File: config.mk
export PLATFORM = ihp-sg13g2
export DESIGN_NAME = senha_entrada
export DESIGN_NICKNAME = d
export VERILOG_FILES = /design/src/rtl/senha_entrada.sv
export SDC_FILE = /design/constraint.sdc
export NUM_CORES = 1
export LEC_CHECK = 0
export BUFFER_PORTS_ARGS = -buffer_cell sg13g2_buf_4
export CAP_MARGIN = 20
export CELL_PAD_IN_SITES_DETAIL_PLACEMENT = 1
export CELL_PAD_IN_SITES_GLOBAL_PLACEMENT = 1
export CORE_ASPECT_RATIO = 1.2
export CORE_UTILIZATION = 51
export CTS_BUF_LIST = sg13g2_buf_16
export DETAILED_ROUTE_END_ITERATION = 7
export PLACE_DENSITY = 0.92
export SKIP_LAST_GASP = 1
export SYNTH_ARGS = -nofsm -noshare
export SYNTH_HDL_FRONTEND = slang
export SYNTH_SLANG_ARGS = --single-unit
File: constraint.sdc
create_clock -name clk -period 4.5 [get_ports clk]
set_input_delay 0.9 -clock clk [delete_from_list [all_inputs] [get_ports clk]]
set_output_delay 0.9 -clock clk [all_outputs]
set_load 0.1 [all_outputs]
File: src/rtl/senha_entrada.sv
`default_nettype none
// ============================================================================
// Module   : senha_entrada
// Purpose  : Password entry buffer for the lock's operational mode; holds up
//            to six keypad digits and drives a masked display packet.
// Revision : 1.0 - initial release
// ============================================================================

package senha_entrada_pkg;
    typedef struct packed {
        logic [3:0] BCD5;
        logic [3:0] BCD4;
        logic [3:0] BCD3;
        logic [3:0] BCD2;
        logic [3:0] BCD1;
        logic [3:0] BCD0;
    } bcdPac_t;
endpackage

module senha_entrada
    import senha_entrada_pkg::*;
#(
    parameter int MASK_CYCLES    = 50_000_000,
    parameter int TIMEOUT_CYCLES = 250_000_000
) (
    input  logic       clk,
    input  logic       rst,
    input  logic       bloqueado,
    input  logic       digit_valid,
    input  logic [3:0] digit,
    input  logic       clear,
    input  logic       confirm,
    output bcdPac_t    bcd_packet_operacional,
    output logic       enable_o,
    output bcdPac_t    senha,
    output logic [2:0] senha_len,
    output logic       senha_valid,
    output logic       timeout
);

    localparam int MW = (MASK_CYCLES > 1) ? $clog2(MASK_CYCLES) : 1;
    localparam int TW = (TIMEOUT_CYCLES > 1) ? $clog2(TIMEOUT_CYCLES) : 1;
    localparam logic [MW-1:0] c_mask_last = MW'(MASK_CYCLES - 1);
    localparam logic [TW-1:0] c_to_last   = TW'(TIMEOUT_CYCLES - 1);
    localparam logic [23:0]   c_all_blank = {6{4'hB}};
    localparam logic [23:0]   c_all_dash  = {6{4'hA}};

    typedef enum logic [1:0] {
        VAZIO   = 2'd0,
        ENTRADA = 2'd1,
        ENVIO   = 2'd2,
        BLOQ    = 2'd3
    } state_t;

    state_t        r_state, w_next_state;
    logic [23:0]   r_senha, w_buf;
    logic [23:0]   r_packet, w_pkt;
    logic [2:0]    r_len, w_len;
    logic          r_masked, w_masked;
    logic [MW-1:0] r_mask_cnt, w_mask_cnt;
    logic [TW-1:0] r_to_cnt, w_to_cnt;
    logic          r_enable, r_valid, r_timeout;
    logic          w_valid, w_timeout, w_accept;

    assign w_accept = digit_valid && (digit <= 4'd9) && (r_len < 3'd6);

    always_comb begin
        w_next_state = r_state;
        w_buf        = r_senha;
        w_len        = r_len;
        w_masked     = r_masked;
        w_mask_cnt   = r_mask_cnt;
        w_to_cnt     = r_to_cnt;
        w_valid      = 1'b0;
        w_timeout    = 1'b0;

        case (r_state)
            BLOQ: begin
                if (!bloqueado)
                    w_next_state = VAZIO;
            end
            ENVIO: begin
                w_next_state = VAZIO;
                w_buf        = c_all_blank;
                w_len        = 3'd0;
            end
            default: begin
                if (clear) begin
                    w_next_state = VAZIO;
                    w_buf        = c_all_blank;
                    w_len        = 3'd0;
                end else if (confirm && (r_len != 3'd0)) begin
                    w_next_state = ENVIO;
                    w_valid      = 1'b1;
                end else if (w_accept) begin
                    w_next_state = ENTRADA;
                    w_buf        = {r_senha[19:0], digit};
                    w_len        = r_len + 3'd1;
                    w_masked     = 1'b0;
                    w_mask_cnt   = '0;
                    w_to_cnt     = '0;
                end else if (r_state == ENTRADA) begin
                    if (r_to_cnt == c_to_last) begin
                        w_next_state = VAZIO;
                        w_buf        = c_all_blank;
                        w_len        = 3'd0;
                        w_timeout    = 1'b1;
                    end else begin
                        w_to_cnt = r_to_cnt + TW'(1);
                        // Mask counter stops once the newest digit is hidden
                        if (!r_masked) begin
                            if (r_mask_cnt == c_mask_last)
                                w_masked = 1'b1;
                            else
                                w_mask_cnt = r_mask_cnt + MW'(1);
                        end
                    end
                end
            end
        endcase

        if (bloqueado) begin
            w_next_state = BLOQ;
            w_buf        = c_all_blank;
            w_len        = 3'd0;
            w_valid      = 1'b0;
            w_timeout    = 1'b0;
        end

        if (w_next_state == VAZIO || w_next_state == BLOQ) begin
            w_masked   = 1'b0;
            w_mask_cnt = '0;
            w_to_cnt   = '0;
        end
    end

    // Display: the packet is frozen while the entry is being submitted
    always_comb begin
        w_pkt = c_all_blank;
        if (w_next_state == BLOQ) begin
            w_pkt = c_all_dash;
        end else if (w_next_state == ENVIO) begin
            w_pkt = r_packet;
        end else begin
            for (int i = 0; i < 6; i++) begin
                if (3'(i) < w_len)
                    w_pkt[i*4 +: 4] = (i == 0 && !w_masked) ? w_buf[3:0] : 4'hA;
            end
        end
    end

    always_ff @(posedge clk or posedge rst) begin
        if (rst) begin
            r_state    <= VAZIO;
            r_senha    <= c_all_blank;
            r_packet   <= c_all_blank;
            r_len      <= 3'd0;
            r_masked   <= 1'b0;
            r_mask_cnt <= '0;
            r_to_cnt   <= '0;
            r_enable   <= 1'b0;
            r_valid    <= 1'b0;
            r_timeout  <= 1'b0;
        end else begin
            r_state    <= w_next_state;
            r_senha    <= w_buf;
            r_packet   <= w_pkt;
            r_len      <= w_len;
            r_masked   <= w_masked;
            r_mask_cnt <= w_mask_cnt;
            r_to_cnt   <= w_to_cnt;
            r_enable   <= (w_pkt != r_packet);
            r_valid    <= w_valid;
            r_timeout  <= w_timeout;
        end
    end

    assign bcd_packet_operacional = bcdPac_t'(r_packet);
    assign senha                  = bcdPac_t'(r_senha);
    assign senha_len              = r_len;
    assign enable_o               = r_enable;
    assign senha_valid            = r_valid;
    assign timeout                = r_timeout;

endmodule

`default_nettype wire

File: ihp-sg13g2_excerpts/config.mk
# From ihp-sg13g2/config.mk (excerpt)
# A value set with ?= is a default, which the design's own settings replace.
export DONT_USE_CELLS += \
sg13g2_lgcp_1 \
sg13g2_sighold \
sg13g2_slgcp_1 \
sg13g2_dfrbp_2
export IO_PLACER_V ?= Metal2
export IO_PLACER_H ?= Metal3
export CORE_MARGIN ?= 17.5
export PLACE_DENSITY ?= 0.65
export MIN_ROUTING_LAYER    ?= Metal2
export MAX_ROUTING_LAYER    ?= Metal5
File: ihp-sg13g2_excerpts/tech.lef
# From ihp-sg13g2/lef/sg13g2_tech.lef (excerpt)
LAYER Metal1
  TYPE ROUTING ;
  DIRECTION HORIZONTAL ;
  PITCH 0.42 ;
  WIDTH 0.16 ;
END Metal1
LAYER Metal2
  TYPE ROUTING ;
  DIRECTION VERTICAL ;
  PITCH 0.48 ;
  WIDTH 0.20 ;
END Metal2
LAYER Metal3
  TYPE ROUTING ;
  DIRECTION HORIZONTAL ;
  PITCH 0.42 ;
  WIDTH 0.20 ;
END Metal3
LAYER Metal4
  TYPE ROUTING ;
  DIRECTION VERTICAL ;
  PITCH 0.48 ;
  WIDTH 0.20 ;
END Metal4
LAYER Metal5
  TYPE ROUTING ;
  DIRECTION HORIZONTAL ;
  PITCH 0.42 ;
  WIDTH 0.20 ;
END Metal5
# From ihp-sg13g2/lef/sg13g2_stdcell.lef (excerpt)
SITE CoreSite
  CLASS CORE ;
  SIZE 0.48 BY 3.78 ;
END CoreSite
File: ihp-sg13g2_excerpts/setRC.tcl
# From ihp-sg13g2/setRC.tcl (excerpt)
# kohm/um and pF/um, for estimates until the routed wires are extracted.
set_layer_rc -layer Metal2 -resistance 2.53519E-03 -capacitance 1.69121E-04
set_layer_rc -layer Metal3 -resistance 1.54329E-03 -capacitance 1.82832E-04
set_layer_rc -layer Metal4 -resistance 6.31424E-04 -capacitance 1.66454E-04
set_layer_rc -layer Metal5 -resistance 6.84051E-04 -capacitance 8.57431E-05
set_wire_rc -signal -resistance 2.07259E-03 -capacitance 1.73072E-04
set_wire_rc -clock -resistance 2.48603E-03 -capacitance 1.44812E-04
File: ihp-sg13g2_excerpts/cells.lib
/* Excerpt of the cell library that the flow read, with its values unchanged. It holds, for a
   selection of cell families, the type with the most total area after synthesis (run 1). Some cells
   of the worst setup path after synthesis (run 1) are included. Some of that path's arcs have their
   delay table, in full. Further tables are examples, with their first few index points only. Other
   cells, attributes and tables are omitted. */
/* ihp-sg13g2/lib/sg13g2_stdcell_typ_1p20V_25C.lib */
library (sg13g2_stdcell_typ_1p20V_25C) {
  delay_model : table_lookup;
  capacitive_load_unit (1,pf);
  leakage_power_unit : "1pW";
  time_unit : "1ns";
  voltage_unit : "1V";
  nom_temperature : 25;
  nom_voltage : 1.2;
  operating_conditions (sg13g2_stdcell_typ_1p20V_25C) {
    process : 1;
    temperature : 25;
    voltage : 1.2;
  }
  power_lut_template (POWER_7x7ds1) {
    variable_1 : input_transition_time;
    variable_2 : total_output_net_capacitance;
  }
  lu_table_template (TIMING_DELAY_7x7ds1) {
    variable_1 : input_net_transition;
    variable_2 : total_output_net_capacitance;
  }
  power_lut_template (passive_POWER_7x1ds1) {
    variable_1 : input_transition_time;
  }
  cell (sg13g2_dfrbpq_1) {
    area : 48.9888;
    cell_leakage_power : 510.516;
    pin (Q) {
      direction : "output";
      function : "IQ";
    }
    pin (CLK) {
      direction : "input";
      capacitance : 0.00276968;
      internal_power () {
        rise_power (passive_POWER_7x1ds1) {
          index_1 ("0.0186, 0.0966, 0.174");
          values ( \
            "0.0110468, 0.0106605, 0.0106869" \
          );
        }
      }
    }
    pin (D) {
      direction : "input";
      capacitance : 0.00141962;
    }
    pin (RESET_B) {
      direction : "input";
      capacitance : 0.00508666;
    }
    ff (IQ,IQN) {
      clear : "RESET_B'";
      clocked_on : "CLK";
      next_state : "D";
    }
  }
  cell (sg13g2_inv_1) {
    area : 5.4432;
    cell_leakage_power : 63.0032;
    pin (Y) {
      direction : "output";
      function : "!(A)";
    }
    pin (A) {
      direction : "input";
      capacitance : 0.00286745;
    }
  }
  cell (sg13g2_nor2_1) {
    area : 7.2576;
    cell_leakage_power : 82.9235;
    pin (Y) {
      direction : "output";
      function : "!(A+B)";
      internal_power () {
        related_pin : "B";
        rise_power (POWER_7x7ds1) {
          index_1 ("0.0186, 0.0966");
          index_2 ("0.001, 0.0234, 0.039");
          values ( \
            "0.00214703, 0.00254861, 0.00255102", \
            "0.00206685, 0.00230515, 0.00233929" \
          );
        }
      }
    }
    pin (A) {
      direction : "input";
      capacitance : 0.00304068;
    }
    pin (B) {
      direction : "input";
      capacitance : 0.00291906;
    }
  }
  cell (sg13g2_nor4_1) {
    area : 10.8864;
    pin (Y) {
      direction : "output";
      function : "!(A+B+C+D)";
      timing () {
        related_pin : "D";
        timing_sense : negative_unate;
        timing_type : combinational;
        cell_rise (TIMING_DELAY_7x7ds1) {
          index_1 ("0.0186, 0.0966, 0.174, 0.3294, 0.6408, 1.263, 2.5074");
          index_2 ("0.001, 0.0234, 0.039, 0.0648, 0.108, 0.18, 0.3");
          values ( \
            "0.0712824, 0.340684, 0.524092, 0.827121, 1.33399, 2.17858, 3.58569", \
            "0.0957404, 0.36616, 0.550425, 0.854404, 1.36177, 2.2068, 3.61504", \
            "0.114737, 0.393262, 0.577371, 0.881373, 1.38924, 2.23396, 3.64324", \
            "0.142229, 0.450934, 0.636209, 0.939482, 1.44672, 2.29249, 3.70033", \
            "0.181979, 0.553765, 0.752806, 1.06226, 1.56895, 2.41377, 3.82111", \
            "0.239627, 0.705366, 0.941185, 1.28362, 1.81035, 2.65385, 4.05714", \
            "0.326447, 0.919395, 1.21411, 1.62979, 2.23262, 3.13332, 4.55137" \
          );
        }
      }
    }
    pin (A) {
      direction : "input";
      capacitance : 0.00298675;
    }
    pin (B) {
      direction : "input";
      capacitance : 0.003003;
    }
    pin (C) {
      direction : "input";
      capacitance : 0.00297233;
    }
    pin (D) {
      direction : "input";
      capacitance : 0.00283259;
    }
  }
  cell (sg13g2_or3_1) {
    area : 12.7008;
    pin (X) {
      direction : "output";
      function : "(A+B+C)";
      timing () {
        related_pin : "A";
        timing_sense : positive_unate;
        timing_type : combinational;
        cell_fall (TIMING_DELAY_7x7ds1) {
          index_1 ("0.0186, 0.0966, 0.174, 0.3294, 0.6408, 1.263, 2.5074");
          index_2 ("0.001, 0.0234, 0.039, 0.0648, 0.108, 0.18, 0.3");
          values ( \
            "0.132965, 0.207909, 0.245782, 0.305111, 0.401713, 0.561634, 0.828192", \
            "0.159973, 0.235072, 0.273302, 0.332383, 0.429097, 0.589222, 0.855583", \
            "0.178827, 0.255109, 0.293378, 0.352727, 0.449475, 0.60967, 0.876495", \
            "0.206622, 0.286128, 0.324857, 0.384753, 0.481679, 0.642128, 0.908467", \
            "0.24427, 0.330144, 0.37013, 0.430836, 0.528326, 0.689079, 0.955634", \
            "0.289258, 0.387902, 0.430569, 0.492616, 0.591322, 0.751431, 1.01868", \
            "0.342983, 0.462711, 0.511699, 0.57969, 0.682165, 0.843963, 1.11106" \
          );
        }
      }
    }
    pin (A) {
      direction : "input";
      capacitance : 0.00259423;
    }
    pin (B) {
      direction : "input";
      capacitance : 0.00252763;
    }
    pin (C) {
      direction : "input";
      capacitance : 0.00240308;
    }
  }
}
# Word-level counts from Yosys, hierarchy flattened
# Index checks and enable logic that the tools add are counted.
dict set report word_totals {
  rom_bits 0
  word_cells 117
  latch_bits 0
  reg_bits 111
  ramBits 0
  in_bits 10
  n_memories 0
  output_inout_bits 54
}
dict set report op_classes {
  bitwise 0
  reduce_logical 13
  n_eq_ne 16
  n_shift 0
  order_cmp 8
  muxes 66
  add_sub_neg 3
  n_div 0
  multipliers 0
}
# cell count
set ops {}
lappend ops {{$mux W26} 9}
lappend ops {{$mux W28} 7}
lappend ops {{$mux W24} 8}
lappend ops {{$pmux W24 S2} 1}
lappend ops {{$add A28 B1 Y28 const B} 1}
lappend ops {{$eq A28 B28 Y1 const B} 1}
lappend ops {{$add A26 B1 Y26 const B} 1}
lappend ops {{$eq A26 B26 Y1 const B} 1}
lappend ops {{$mux W1} 25}
lappend ops {{$ne A24 B24 Y1} 1}
lappend ops {{$mux W3} 6}
lappend ops {{$mux W2} 7}
lappend ops {{$reduce_bool A5 Y1} 2}
lappend ops {{$eq A2 B2 Y1 const B} 4}
lappend ops {{$mux W4} 2}
lappend ops {{$reduce_and A7 Y1} 1}
lappend ops {{$lt A1 B3 Y1 const A} 2}
lappend ops {{$lt A2 B3 Y1 const A} 2}
lappend ops {{$lt A3 B3 Y1 const A} 2}
lappend ops {{$ne A2 B1 Y1 const B} 3}
lappend ops {{$ne A3 B2 Y1 const B} 2}
lappend ops {{$pmux W3 S2} 1}
lappend ops {{$reduce_bool A3 Y1} 2}
lappend ops {{$reduce_and A5 Y1} 1}
lappend ops {{other kinds (12)} 14}

# Longest topological paths before layout
# Gate-level depths: netlist (run 1).
dict set report logic_depth {
  word_depth 16
  ltp_mapped 13
  ltp_nobuf 9
}

# Least setup slack after synthesis (run 1)
# OpenSTA, ideal clock, no wires.
dict set report synth_timing {
  path_type {input to register}
  start {input port digit[1]}
  end {register r_enable (netlist: enable_o)}
  t_required_ns 4.381
  arrival_ns 2.283
  path_buffers 4
  setup_slack_ns 2.098
  path_stages 13
  setup_ns 0.119
  cell_sequence {o21ai_1 buf_1 nand3_1 buf_1 nor4_1 buf_2 a221oi_1 buf_2 and4_1 a221oi_1 nand4_1 or3_1 a21o_1}
}
dict set report synth_via {
  elab_chain_len 16
  elab_cells_between_ends 43
  cone_classes {7 x order compare; 3 x eq/ne; 29 x mux; 4 x reduce/logical}
}
# element line
set synth_rtl {}
lappend synth_rtl {{start, declared} 30} ;# input logic [3:0] digit,
lappend synth_rtl {{$le A4 B4 Y1} 65} ;# assign w_accept = digit_valid && (digit <= 4'd9) && (r_len < 3'd6);
lappend synth_rtl {{$logic_and A1 B1 Y1 (2 in a row)} 65}
lappend synth_rtl {{$mux W2} 95} ;# end else if (w_accept) begin
lappend synth_rtl {{$mux W2} 92} ;# end else if (confirm && (r_len != 3'd0)) begin
lappend synth_rtl {{$mux W2} 88} ;# if (clear) begin
lappend synth_rtl {{$mux W2} n/a}
lappend synth_rtl {{$mux W2} 122} ;# if (bloqueado) begin
lappend synth_rtl {{$eq A2 B2 Y1 / $logic_not A2 Y1 (equally long branches)} {130, 140}}
lappend synth_rtl {{$logic_or A1 B1 Y1} 130} ;# if (w_next_state == VAZIO || w_next_state == BLOQ) begin
lappend synth_rtl {{$mux W1} 130}
lappend synth_rtl {{$mux W4} 147} ;# w_pkt[i*4 +: 4] = (i == 0 && !w_masked) ? w_buf[3:0] : 4'hA;
lappend synth_rtl {{$mux W4} 146} ;# if (3'(i) < w_len)
lappend synth_rtl {{$mux W24} 142} ;# end else if (w_next_state == ENVIO) begin
lappend synth_rtl {{$mux W24 *} 140} ;# if (w_next_state == BLOQ) begin
lappend synth_rtl {{$ne A24 B24 Y1 *} 172} ;# r_enable <= (w_pkt != r_packet);
lappend synth_rtl {{end signal, assigned} 172}
lappend synth_rtl {{end, declared} 62} ;# logic r_enable, r_valid, r_timeout;
# Every way passes the cells marked *; elsewhere a longest branch is shown, timed or not. The select of a mux whose other input is x is not followed.
# A chain may end at the register's enable or synchronous reset.

# Worst setup path in the final report (run 1)
# Same ends and word-level chain as after synthesis.

# The excerpt's cells in the synthesized netlist (run 1)
# lib_cell count area_um2
set synth_cells_by_type {}
lappend synth_cells_by_type {dfrbpq_1 111 5437.8}
lappend synth_cells_by_type {nor2_1 69 500.8}
lappend synth_cells_by_type {inv_1 79 430.0}
lappend synth_cells_by_type {nor4_1 14 152.4}
lappend synth_cells_by_type {or3_1 3 38.1}
lappend synth_cells_by_type {{types not in the excerpt (29)} 365 3767.4}
lappend synth_cells_by_type {{all cells} 641 10326.5}

# Cell delays on the worst setup path before layout (run 1)
# OpenSTA, ideal clock, no wires.
dict set report synth_launch {
  path_type {input to register}
  input_arrival_ns 0.9000
}
# lib_cell pins edge_in_out in_slew_ns load_cap_pF cell_delay_ns
set synth_arcs {}
lappend synth_arcs {o21ai_1 A1->Y fall->rise 0.0000 0.0023 0.0690}
lappend synth_arcs {buf_1 A->X rise->rise 0.0584 0.0199 0.1224}
lappend synth_arcs {nand3_1 B->Y rise->fall 0.0903 0.0022 0.0851}
lappend synth_arcs {buf_1 A->X fall->fall 0.0517 0.0170 0.1066}
lappend synth_arcs {nor4_1 D->Y fall->rise 0.0617 0.0027 0.1048}
lappend synth_arcs {buf_2 A->X rise->rise 0.1118 0.0224 0.1317}
lappend synth_arcs {a221oi_1 A2->Y rise->fall 0.0593 0.0026 0.0797}
lappend synth_arcs {buf_2 A->X fall->fall 0.0667 0.0223 0.1124}
lappend synth_arcs {and4_1 C->X fall->fall 0.0477 0.0028 0.0921}
lappend synth_arcs {a221oi_1 C1->Y fall->rise 0.0247 0.0031 0.0789}
lappend synth_arcs {nand4_1 D->Y rise->fall 0.1435 0.0026 0.1326}
lappend synth_arcs {or3_1 A->X fall->fall 0.0788 0.0028 0.1597}
lappend synth_arcs {a21o_1 A2->X fall->fall 0.0338 0.0014 0.1079}
dict set report synth_capture {
  arrival_ns 2.2830
  t_required_ns 4.3811
  setup_slack_ns 2.0981
}

==> results by group, run 1 <==
Synth
  • Sequential share of the synthesized area: 52.7%
  • Cell count after synthesis: 641
  • #FFs+latches synth: 111
  • Mapped cell area: 10300 um2
  • Post-synth top area cell: dfrbpq_1
  • Yosys top cell area share: 52.7%
  • Syn Nets: 651
  • Synth area leaders: dfrbpq_1, nor2_1, inv_1
  • Dominant synthesized flop cell: dfrbpq_1
  • Unique masters post-synth: 34
  • Synth Warn #: 1
  • Avg Inst Size Synth: 16.1 um2

Min path
  • Hold EP: bcd_packet_operacional[14]
  • Hold_sp: bcd_packet_operacional[14]
  • Worst min path class: flip-flop to flip-flop
  • Hold depth: 1

STA
  • Period utilization: 69.4%
  • RSZ-0062 raised after global routing: no
  • Final setup fails: 0
  • Clock Skew: 12.2 ps
  • Total negative slack: 0 ps
  • Worst rel slew slack: 79.9%
  • Final min period: 3130 ps
  • Least-Margin Pin Slew: 503 ps
  • Max-fanout violation count: 1
  • Fmax: 320 MHz
  • Max Transition Viols Final: 0
  • Hold Fails Final Rpt: 0

CTS
  • Root buffer cell: buf_16
  • H-tree Lvls: 4
  • Post-CTS Hold Buffers: 0
  • CTS tree: done
  • Clock buffer depth: 2
  • Setup repair bufs after CTS: 0
  • Worst skew pair latency: 220 ps
  • CTS sink count: 111
  • Worst-path clk slew: 30 ps
  • CTS buffer count: 17
  • Post-cts gate resize count: 0

Floorplanning
  • Cell Rows: 40
  • Tapcell Cnt: 0
  • Initial Util: 52.7%
  • Ports: 64
  • Chip height: 191 um
  • Die area: 31500 um2
  • Core footprint: 19600 um2
  • Die width: 165 um

Detailed routing
  • Detailed-route DRC error count: 0
  • Vias per cell: 6.90
  • Drt wl/cell: 31.3 um
  • Total routed wirelength: 22700 um
  • 1st-pass router iterations: 4
  • Starting DRT DRC Count: 342
  • Remaining antenna violation count: 0
  • Via Count: 5010

Finish
  • Synth-to-layout area growth: 16.0%
  • Design Area, Final: 12000 um2
  • Commonest non-fill, non-tap cell in the layout: dfrbpq_1
  • Non-Filler Instances: 726
  • Multi-input logic area: 4110 um2
  • Most frequent cells in the layout: dfrbpq_1, inv_1, nor2_1
  • Fillers: 1253
  • Layout cell share with drive strength beyond 1: 12.8%
  • Fin nets: 737
  • # diodes: 0
  • Flip-flop and latch area: 5440 um2

Global routing
  • Initial antenna violation count: 0
  • First-pass GRT wire length: 36700 um
  • Vias in the first global route: 5181
  • GRT Util Overall: 10.1%
  • Largest net degree at the start of global routing: 17
  • GR Overflow Total: 0

Worst setup path
  • WS Path Type: input port to flip-flop
  • Worst EP arrival: 3220 ps
  • Req. time, crit path: 4600 ps
  • Worst flop-to-flop path endpoint: r_mask_cnt[15]
  • Crit path launch: digit[1]
  • Crit path max fanout: 8
  • CP startpoint kind: input port
  • FF-to-FF setup slack: 1940 ps
  • Worst r2r src: r_to_cnt[0]
  • R2R cell count: 10
  • Nature of the critical path endpoint: flip-flop

Power
  • LEAKAGE: 468 nW
  • Pwr dens: 188 nW/um2
  • VDD IR max: 1530 uV
  • Power after layout: 2.25 mW

Placed design
  • Placed insts: 708
  • Dpl cell area: 11200 um2
  • Detailed Place HPWL: 16900 um
  • IO buf count: 63
  • GP Congestion: 0.459

Run status
  • Status: finished with violations
  • Violated checks: fanout limit

Job
  • Max cap viols: 0
[cell usage after synthesis (2+ instances only)]
cell type    n
nor3_2       3
nor2b_1      8
and2_1      15
xor2_1      17
or3_1        3
a21o_1       7
or4_1        2
a22oi_1     29
inv_1       79
buf_4        4
buf_1       25
buf_2       10
and3_1       8
nand4_1     16
a21oi_1     12
nand2b_1     9
nor3_1      15
or2_1        7
nor2_1      69
nand2_1     53
nand3_1     25
xnor2_1     20
nor4_1      14
a221oi_1    10
and4_1      11
o21ai_1     46
dfrbpq_1   111
nor4_2       4
nor2_2       4
[sequential cells by signal, indices dropped and copies added, names as in the netlist]
name	cells
r_to_cnt	28
enable_o	1
r_masked	1
timeout	1
bcd_packet_operacional	24
r_mask_cnt	26
r_state	2
senha	24
senha_len	3
senha_valid	1
[per-stage QoR]
stage / util, % / hold WS (ps) / setup WS [ps]
2_1_floorplan: - / 278 / 1490
3_3_place_gp: 57.2 / 284 / 1350
3_5_place_dp: 57.2 / 286 / 1260
4_1_cts: 61.2 / 292 / 1410
5_1_grt: 61.2 / 300 / 1250
6_report: 61.2 / 291 / 1370
[per-layer routing]
metal	global-route usage [%]	vias up	wire length [um]
Metal5	0	-	9
Metal3	13.3	162	8930
Metal4	0.482	2	1030
Metal1	-	2423	-
Metal2	28.1	2423	12700
[where the power goes]
part	switching [mW]	internal (mW)	total, mW
Clock	0.281	0.546	0.827
Sequential	0.00448	1.34	1.34
Combinational	0.0580	0.0213	0.0794
[final cells by class]
type / instances / share of cell area, %
Timing Repair Buffer: 107 / 10.3
Sequential cell: 111 / 45.4
Clock inverter: 1 / 0.0454
Clock buffer: 17 / 6.43
Inverter: 79 / 3.59
Multi-Input combinational cell: 411 / 34.3
[cell families (layout without fill, tap and decap cells)]
family / Yosys count / in the layout / synth area share, %
simple gates: 268 / 268 / 23.8
buf+inv: 119 / 204 / 7.59
flops: 111 / 111 / 52.7
compound gates: 105 / 105 / 10.5
xor+xnor: 37 / 37 / 5.20
mux: 1 / 1 / 0.176
[worst max-delay path: stages]
cell	delay, ps
buf_4	60
o21ai_1	320
nand3_1	320
nor4_1	470
buf_1	290
a22oi_1	220
a221oi_1	170
nand4_1	170
or3_1	190
a21o_1	120
[worst max path at each step]
stage,cells past startpoint,slack [ps],to
5_1_grt,10,1250,enable_o
4_1_cts,10,1410,enable_o
3_3_place_gp,10,1350,enable_o
3_5_place_dp,10,1260,enable_o
6_report,10,1370,enable_o
2_1_floorplan,1,1490,bcd_packet_operacional[0]
(Power assumes the default switching activity.)
==> inputs of run 2 (changes only) <==
CORE_UTILIZATION = 47   (was 51)
PLACE_DENSITY = 0.86   (was 0.92)
clock period = 2.94 ns   (was 4.5 ns; I/O delays follow)
==> run 2 against run 1 <==
Compared with the run above:
- highest routed layer is now Metal4
- final area rose by 0.17%
- the flow still finishes with violations (fanout limit)
- first-iteration DRC count rose by 20%
- critical path depth unchanged
- non-clock buffer count increased by 2
- critical path type is now flip-flop to flip-flop
- count of clock-buffer cells in the layout stayed put
- sequential share of layout area down 0.076 points
- critical endpoint is now r_mask_cnt[14]
- worst hold slack improved by 4.0 ps
- worst setup slack got worse by 990 ps
- clock skew is 3.7 ps higher
==> results by group, run 2 (synthesized netlist as in run 1, its figures left out) <==
Worst setup path
  • WS Path Type: flip-flop to flip-flop
  • Req. time, crit path: 3030 ps (-1570 ps)
  • Crit path max fanout: 8 (unchanged)
  • Worst EP arrival: 2650 ps (-570 ps)
  • Nature of the critical path endpoint: flip-flop
  • CP startpoint kind: flip-flop
  • R2R cell count: 10 (unchanged)

Power
  • Logic gate share of total power: 3.5% (about the same)
  • LEAKAGE: 581 nW (+24%)
  • VDD IR max: 4400 uV (+190%)
  • Internal power: 2.92 mW (+53%)
  • Pwr dens: 286 nW/um2 (+52%)
  • Clock power share: 36.6% (-0.2 points)
  • Seq pwr share: 59.8% (about the same)
  • Sw Ratio: 15.1% (-0.18 points)
  • Net Switching: 0.519 mW (+51%)

Detailed routing
  • Drt wl/cell: 30.3 um (-3.0%)
  • Detailed-route DRC error count: 0 (unchanged)
  • Vias per cell: 6.76 (-2.0%)
  • Total routed wirelength: 22100 um (-2.7%)
  • 1st-pass router iterations: 4 (unchanged)
  • Via Count: 4922 (-1.8%)
  • Starting DRT DRC Count: 410 (+20%)
  • Remaining antenna violation count: 0 (unchanged)

STA
  • Least-Margin Pin Slew: 483 ps (-19.9 ps)
  • Max-fanout violation count: 1 (unchanged)
  • Period utilization: 86.8%
  • Worst rel slew slack: 80.7% (+0.79 points)
  • Max Transition Viols Final: 0 (unchanged)
  • Fmax: 392 MHz
  • RSZ-0062 raised after global routing: no
  • Clock Skew: 15.9 ps (+3.70 ps)
  • Final min period: 2550 ps
  • Hold Fails Final Rpt: 0 (unchanged)
  • Total negative slack: 0 ps (unchanged)
  • Final setup fails: 0 (unchanged)

Job
  • Max cap viols: 0 (unchanged)

Run status
  • Status: finished with violations
  • Violated checks: fanout limit

Floorplanning
  • Die width: 170 um (+3.3%)
  • Tapcell Cnt: 0 (unchanged)
  • Die area: 33600 um2 (+6.8%)
  • Core footprint: 21400 um2 (+9.3%)
  • Ports: 64 (unchanged)
  • Initial Util: 48.2% (-4.5 points)
  • Chip height: 197 um (+3.4%)
  • Cell Rows: 42 (+5.0%)

CTS
  • H-tree Lvls: 4 (unchanged)
  • CTS sink count: 111 (unchanged)
  • Clock buffer depth: 2 (unchanged)
  • Post-CTS Hold Buffers: 0 (unchanged)
  • Root buffer cell: buf_16
  • Worst skew pair latency: 230 ps (about the same)
  • CTS tree: done
  • Post-cts gate resize count: 0 (unchanged)
  • Setup repair bufs after CTS: 0 (unchanged)
  • Worst-path clk slew: 30 ps (about the same)
  • CTS buffer count: 17 (unchanged)

Finish
  • # diodes: 0 (unchanged)
  • Biggest register: r_to_cnt
  • Fin nets: 739 (+0.27%)
  • Fillers: 1399 (+12%)
  • Most frequent cells in the layout: dfrbpq_1, inv_1, nor2_1
  • Commonest non-fill, non-tap cell in the layout: dfrbpq_1
  • Layout cell share with drive strength beyond 1: 13.2% (+0.38 points)
  • Max reg flops: 28 (unchanged)
  • Synth-to-layout area growth: 16.2%
  • Biggest regs: r_to_cnt (28), r_mask_cnt (26)
  • Non-Filler Instances: 728 (+0.28%)

Global routing
  • Largest net degree at the start of global routing: 17 (unchanged)
  • First-pass GRT wire length: 35200 um (-4.2%)
  • Vias in the first global route: 5033 (-2.9%)
  • GR Overflow Total: 0 (unchanged)
  • Initial antenna violation count: 0 (unchanged)
  • GRT Util Overall: 9.05% (-1.1 points)

Placed design
  • Placed insts: 710 (+0.28%)
  • GP Congestion: 0.436 (-4.8%)
  • Detailed Place HPWL: 16700 um (-1.2%)
  • IO buf count: 63 (unchanged)

Min path
  • Hold depth: 1 (unchanged)
  • Worst min path class: flip-flop to flip-flop
-- run 2: cell count changes in the layout (fill, tap and decap cells not counted), sizes merged --
cell  change
buf       +2
-- run 2: cell type report --
class / instances / area, um2 / share of cell area, %
multi-input combinational: 411 / 4110 / 34.2
clock buffer: 17 / 771 / 6.42
clock inverter: 1 / 5.44 / 0.0453
inverter: 79 / 430 / 3.58
sequential: 111 / 5440 / 45.3
timing repair buffer: 109 / 1250 / 10.4
-- run 2: per-stage QoR --
stage	setup WS (ps)	util, %	total power, mW	hold WS (ps)	instance area, um2
2_1_floorplan	239	-	2.16	278	10300
3_3_place_gp	526	52.4	2.19	280	11200
3_5_place_dp	403	52.4	2.19	282	11200
4_1_cts	433	56.1	3.45	296	12000
5_1_grt	168	56.1	3.51	312	12000
6_report	387	56.1	3.44	295	12000
-- run 2: path summary, 6_finish.rpt --
kind / from / endpoint / slack, ps
max in group asynchronous: rst / bcd_packet_operacional[14] / 1530
min in group asynchronous: rst / r_mask_cnt[21] / 740
max: r_to_cnt[0] / r_mask_cnt[14] / 390
min reg2reg: bcd_packet_operacional[10] / bcd_packet_operacional[10] / 290
max reg2reg: r_to_cnt[0] / r_mask_cnt[14] / 390
min: bcd_packet_operacional[10] / bcd_packet_operacional[10] / 290
-- run 2: power groups by stage --
stage	clock (mW)	sequential (mW)	combinational [mW]
global route	1.33	2.05	0.132
detailed placement	0	2.07	0.121
CTS	1.28	2.05	0.123
floorplan	0	2.08	0.0764
global placement	0	2.07	0.117
finish	1.26	2.06	0.122
-- run 2: metal layers --
metal | vias up | share of wire [%] | wire length [um] | global-route usage, %
Metal2 | 2369 | 56 | 12500 | 25.3
Metal4 | 0 | 4.4 | 975 | 0.480
Metal3 | 134 | 39 | 8650 | 11.9
Metal5 | - | 0 | 0 | 0
Metal1 | 2419 | - | - | -
-- run 2: worst max-delay path, stage by stage (launching register included) --
cell      delay, ps
dfrbpq_1        240
nand4_1         350
nor2_2          230
nand4_1         390
a21oi_2         190
a22oi_1         240
buf_1           200
nor4_2          240
nand3_1         160
xor2_1          130
nor2_2           50
==> inputs of run 3 (changes only) <==
CTS_CLUSTER_DIAMETER = 50   (was not set)
RECOVER_POWER = 25   (was not set)
==> run 3 against run 2 <==
Compared with the run above:
- the run still ends with fanout limit unresolved
- worst hold slack lost 4.1 ps
- global-route usage is the same
- first-iteration DRC count shrank 6.3%
- flip-flop and latch count is the same
- via count grew 0.89%
- final area shrank 1.4%
- critical path depth is the same
- power is essentially flat
- register-to-register slack gained 20 ps
- worst setup slack gained 15 ps
- clock power is essentially flat
- critical path type unchanged
==> results by group, run 3 (synthesized netlist as in run 1, its figures left out) <==
Worst setup path
  • Critical Path End: r_mask_cnt[14]
  • Crit path launch: r_to_cnt[0]
  • Req. time, crit path: 3030 ps (about the same)
  • Nature of the critical path endpoint: flip-flop
  • R2R cell count: 10 (unchanged)
  • FF-to-FF setup slack: 400 ps (+20 ps)
  • Crit path max fanout: 8 (unchanged)
  • WS Path Type: flip-flop to flip-flop
  • Worst flop-to-flop path endpoint: r_mask_cnt[14]
  • Worst EP arrival: 2630 ps (-20 ps)
  • CP startpoint kind: flip-flop
  • Worst r2r src: r_to_cnt[0]

CTS
  • Clock buffer depth: 2 (unchanged)
  • Post-CTS Hold Buffers: 0 (unchanged)
  • CTS tree: done
  • CTS sink count: 111 (unchanged)
  • Post-cts gate resize count: 0 (unchanged)
  • Setup repair bufs after CTS: 0 (unchanged)
  • H-tree Lvls: 4 (unchanged)
  • Worst skew pair latency: 230 ps (about the same)
  • Worst-path clk slew: 30 ps (about the same)
  • Root buffer cell: buf_16
  • CTS buffer count: 17 (unchanged)

Floorplanning
  • Ports: 64 (unchanged)
  • Tapcell Cnt: 0 (unchanged)
  • Chip height: 197 um (unchanged)
  • Core footprint: 21400 um2 (unchanged)
  • Die area: 33600 um2 (unchanged)
  • Initial Util: 48.2% (unchanged)
  • Cell Rows: 42 (unchanged)
  • Die width: 170 um (unchanged)

Power
  • Clock power share: 36.6% (about the same)
  • LEAKAGE: 585 nW (+0.75%)
  • VDD IR max: 4620 uV (+5.0%)
  • Pwr dens: 290 nW/um2 (+1.4%)
  • Power after layout: 3.43 mW (about the same)
  • Internal power: 2.92 mW (about the same)
  • Logic gate share of total power: 3.5% (about the same)
  • Net Switching: 0.519 mW (about the same)
  • Sw Ratio: 15.1% (about the same)
  • Seq pwr share: 59.8% (about the same)

Run status
  • Status: finished with violations
  • Violated checks: fanout limit

STA
  • Worst rel slew slack: 81.0% (+0.28 points)
  • Clock Skew: 16.1 ps (+0.203 ps)
  • Final min period: 2540 ps (-15.1 ps)
  • Max Transition Viols Final: 0 (unchanged)
  • Max-fanout violation count: 1 (unchanged)
  • Total negative slack: 0 ps (unchanged)
  • Final setup fails: 0 (unchanged)
  • Least-Margin Pin Slew: 476 ps (-6.92 ps)
  • Hold Fails Final Rpt: 0 (unchanged)
  • Fmax: 394 MHz (+0.60%)
  • RSZ-0062 raised after global routing: no
  • Period utilization: 86.3% (-0.51 points)
  • Hold_ws: 291 ps (-4.06 ps)

Global routing
  • Initial antenna violation count: 0 (unchanged)
  • GR Overflow Total: 0 (unchanged)
  • Largest net degree at the start of global routing: 17 (unchanged)
  • GRT Util Overall: 9.05% (unchanged)
  • Vias in the first global route: 5033 (unchanged)
  • First-pass GRT wire length: 35200 um (unchanged)

Finish
  • Synth-to-layout area growth: 14.6%
  • Biggest regs: r_to_cnt (28), r_mask_cnt (26)
  • Fin nets: 739 (unchanged)
  • Max reg flops: 28 (unchanged)
  • # diodes: 0 (unchanged)
  • Biggest register: r_to_cnt
  • Most frequent cells in the layout: dfrbpq_1, inv_1, nor2_1
  • Commonest non-fill, non-tap cell in the layout: dfrbpq_1
  • Layout cell share with drive strength beyond 1: 9.62% (-3.6 points)
  • Fillers: 1420 (+1.5%)
  • Non-Filler Instances: 728 (unchanged)

Placed design
  • Placed insts: 710 (unchanged)
  • GP Congestion: 0.436 (unchanged)
  • IO buf count: 63 (unchanged)
  • Detailed Place HPWL: 16700 um (unchanged)

Job
  • Max cap viols: 0 (unchanged)

Detailed routing
  • Via Count: 4966 (+0.89%)
  • 1st-pass router iterations: 5 (+1)
  • Detailed-route DRC error count: 0 (unchanged)
  • Remaining antenna violation count: 0 (unchanged)
  • Total routed wirelength: 22100 um (+0.20%)
  • Vias per cell: 6.82 (+0.89%)
  • Starting DRT DRC Count: 384 (-6.3%)
  • Drt wl/cell: 30.4 um (+0.20%)

Min path
  • Worst min path class: flip-flop to flip-flop
-- run 3: cell count changes in the layout (fill, tap and decap cells not counted) --
cell,change
nand2_1,+1
buf_2,-1
buf_1,+24
buf_4,-24
nand2_2,-1
dlygate4sd2_1,+1
-- run 3: final cells by class --
| cell class | instances | area [um2] | share of cell area [%] |
|---|---|---|---|
| clock buffer | 17 | 771 | 6.52 |
| sequential | 111 | 5440 | 46.0 |
| inverter | 79 | 430 | 3.63 |
| timing repair buffer | 109 | 1090 | 9.17 |
| multi-input combinational | 411 | 4100 | 34.7 |
| clock inverter | 1 | 5.44 | 0.0460 |
-- run 3: per-layer routing --
layer / up-vias / GRT usage [%] / routed length (um) / share of wire, %
Metal1: 2416 / - / - / -
Metal2: 2393 / 25.3 / 12500 / 56
Metal3: 157 / 11.9 / 8650 / 39
Metal4: 0 / 0.480 / 1010 / 4.6
Metal5: - / 0 / 0 / 0
-- run 3: stage by stage --
step	util [%]	cell area, um2	worst slack (ps)
4_1_cts	56.1	12000	433
3_3_place_gp	52.4	11200	526
2_1_floorplan	-	10300	239
5_1_grt	55.3	11800	165
6_report	55.3	11800	402
3_5_place_dp	52.4	11200	403
-- run 3: worst min path at each step --
stage                                     from  slack, ps                          to  cells after the start
floorplan                          r_to_cnt[6]        280                 r_to_cnt[6]                      2
global placement    bcd_packet_operacional[10]        280  bcd_packet_operacional[10]                      1
global route        bcd_packet_operacional[10]        300  bcd_packet_operacional[10]                      1
finish              bcd_packet_operacional[10]        290  bcd_packet_operacional[10]                      1
detailed placement  bcd_packet_operacional[22]        280  bcd_packet_operacional[22]                      1
CTS                 bcd_packet_operacional[10]        300  bcd_packet_operacional[10]                      1
-- run 3: critical path, stage by stage (launching register included) --
cell      delay (ps)
dfrbpq_1         240
nand4_1          350
nor2_2           240
nand4_1          380
a21oi_2          190
a22oi_1          240
buf_1            200
nor4_2           240
nand3_1          160
xor2_1           130
nor2_2            50
-- run 3: power by group through the flow --
stage          Sequential, mW  Clock (mW)  Combinational [mW]
2_1_floorplan            2.08           0              0.0764
3_3_place_gp             2.07           0               0.117
3_5_place_dp             2.07           0               0.121
4_1_cts                  2.05        1.28               0.123
5_1_grt                  2.05        1.33               0.131
6_report                 2.06        1.26               0.121
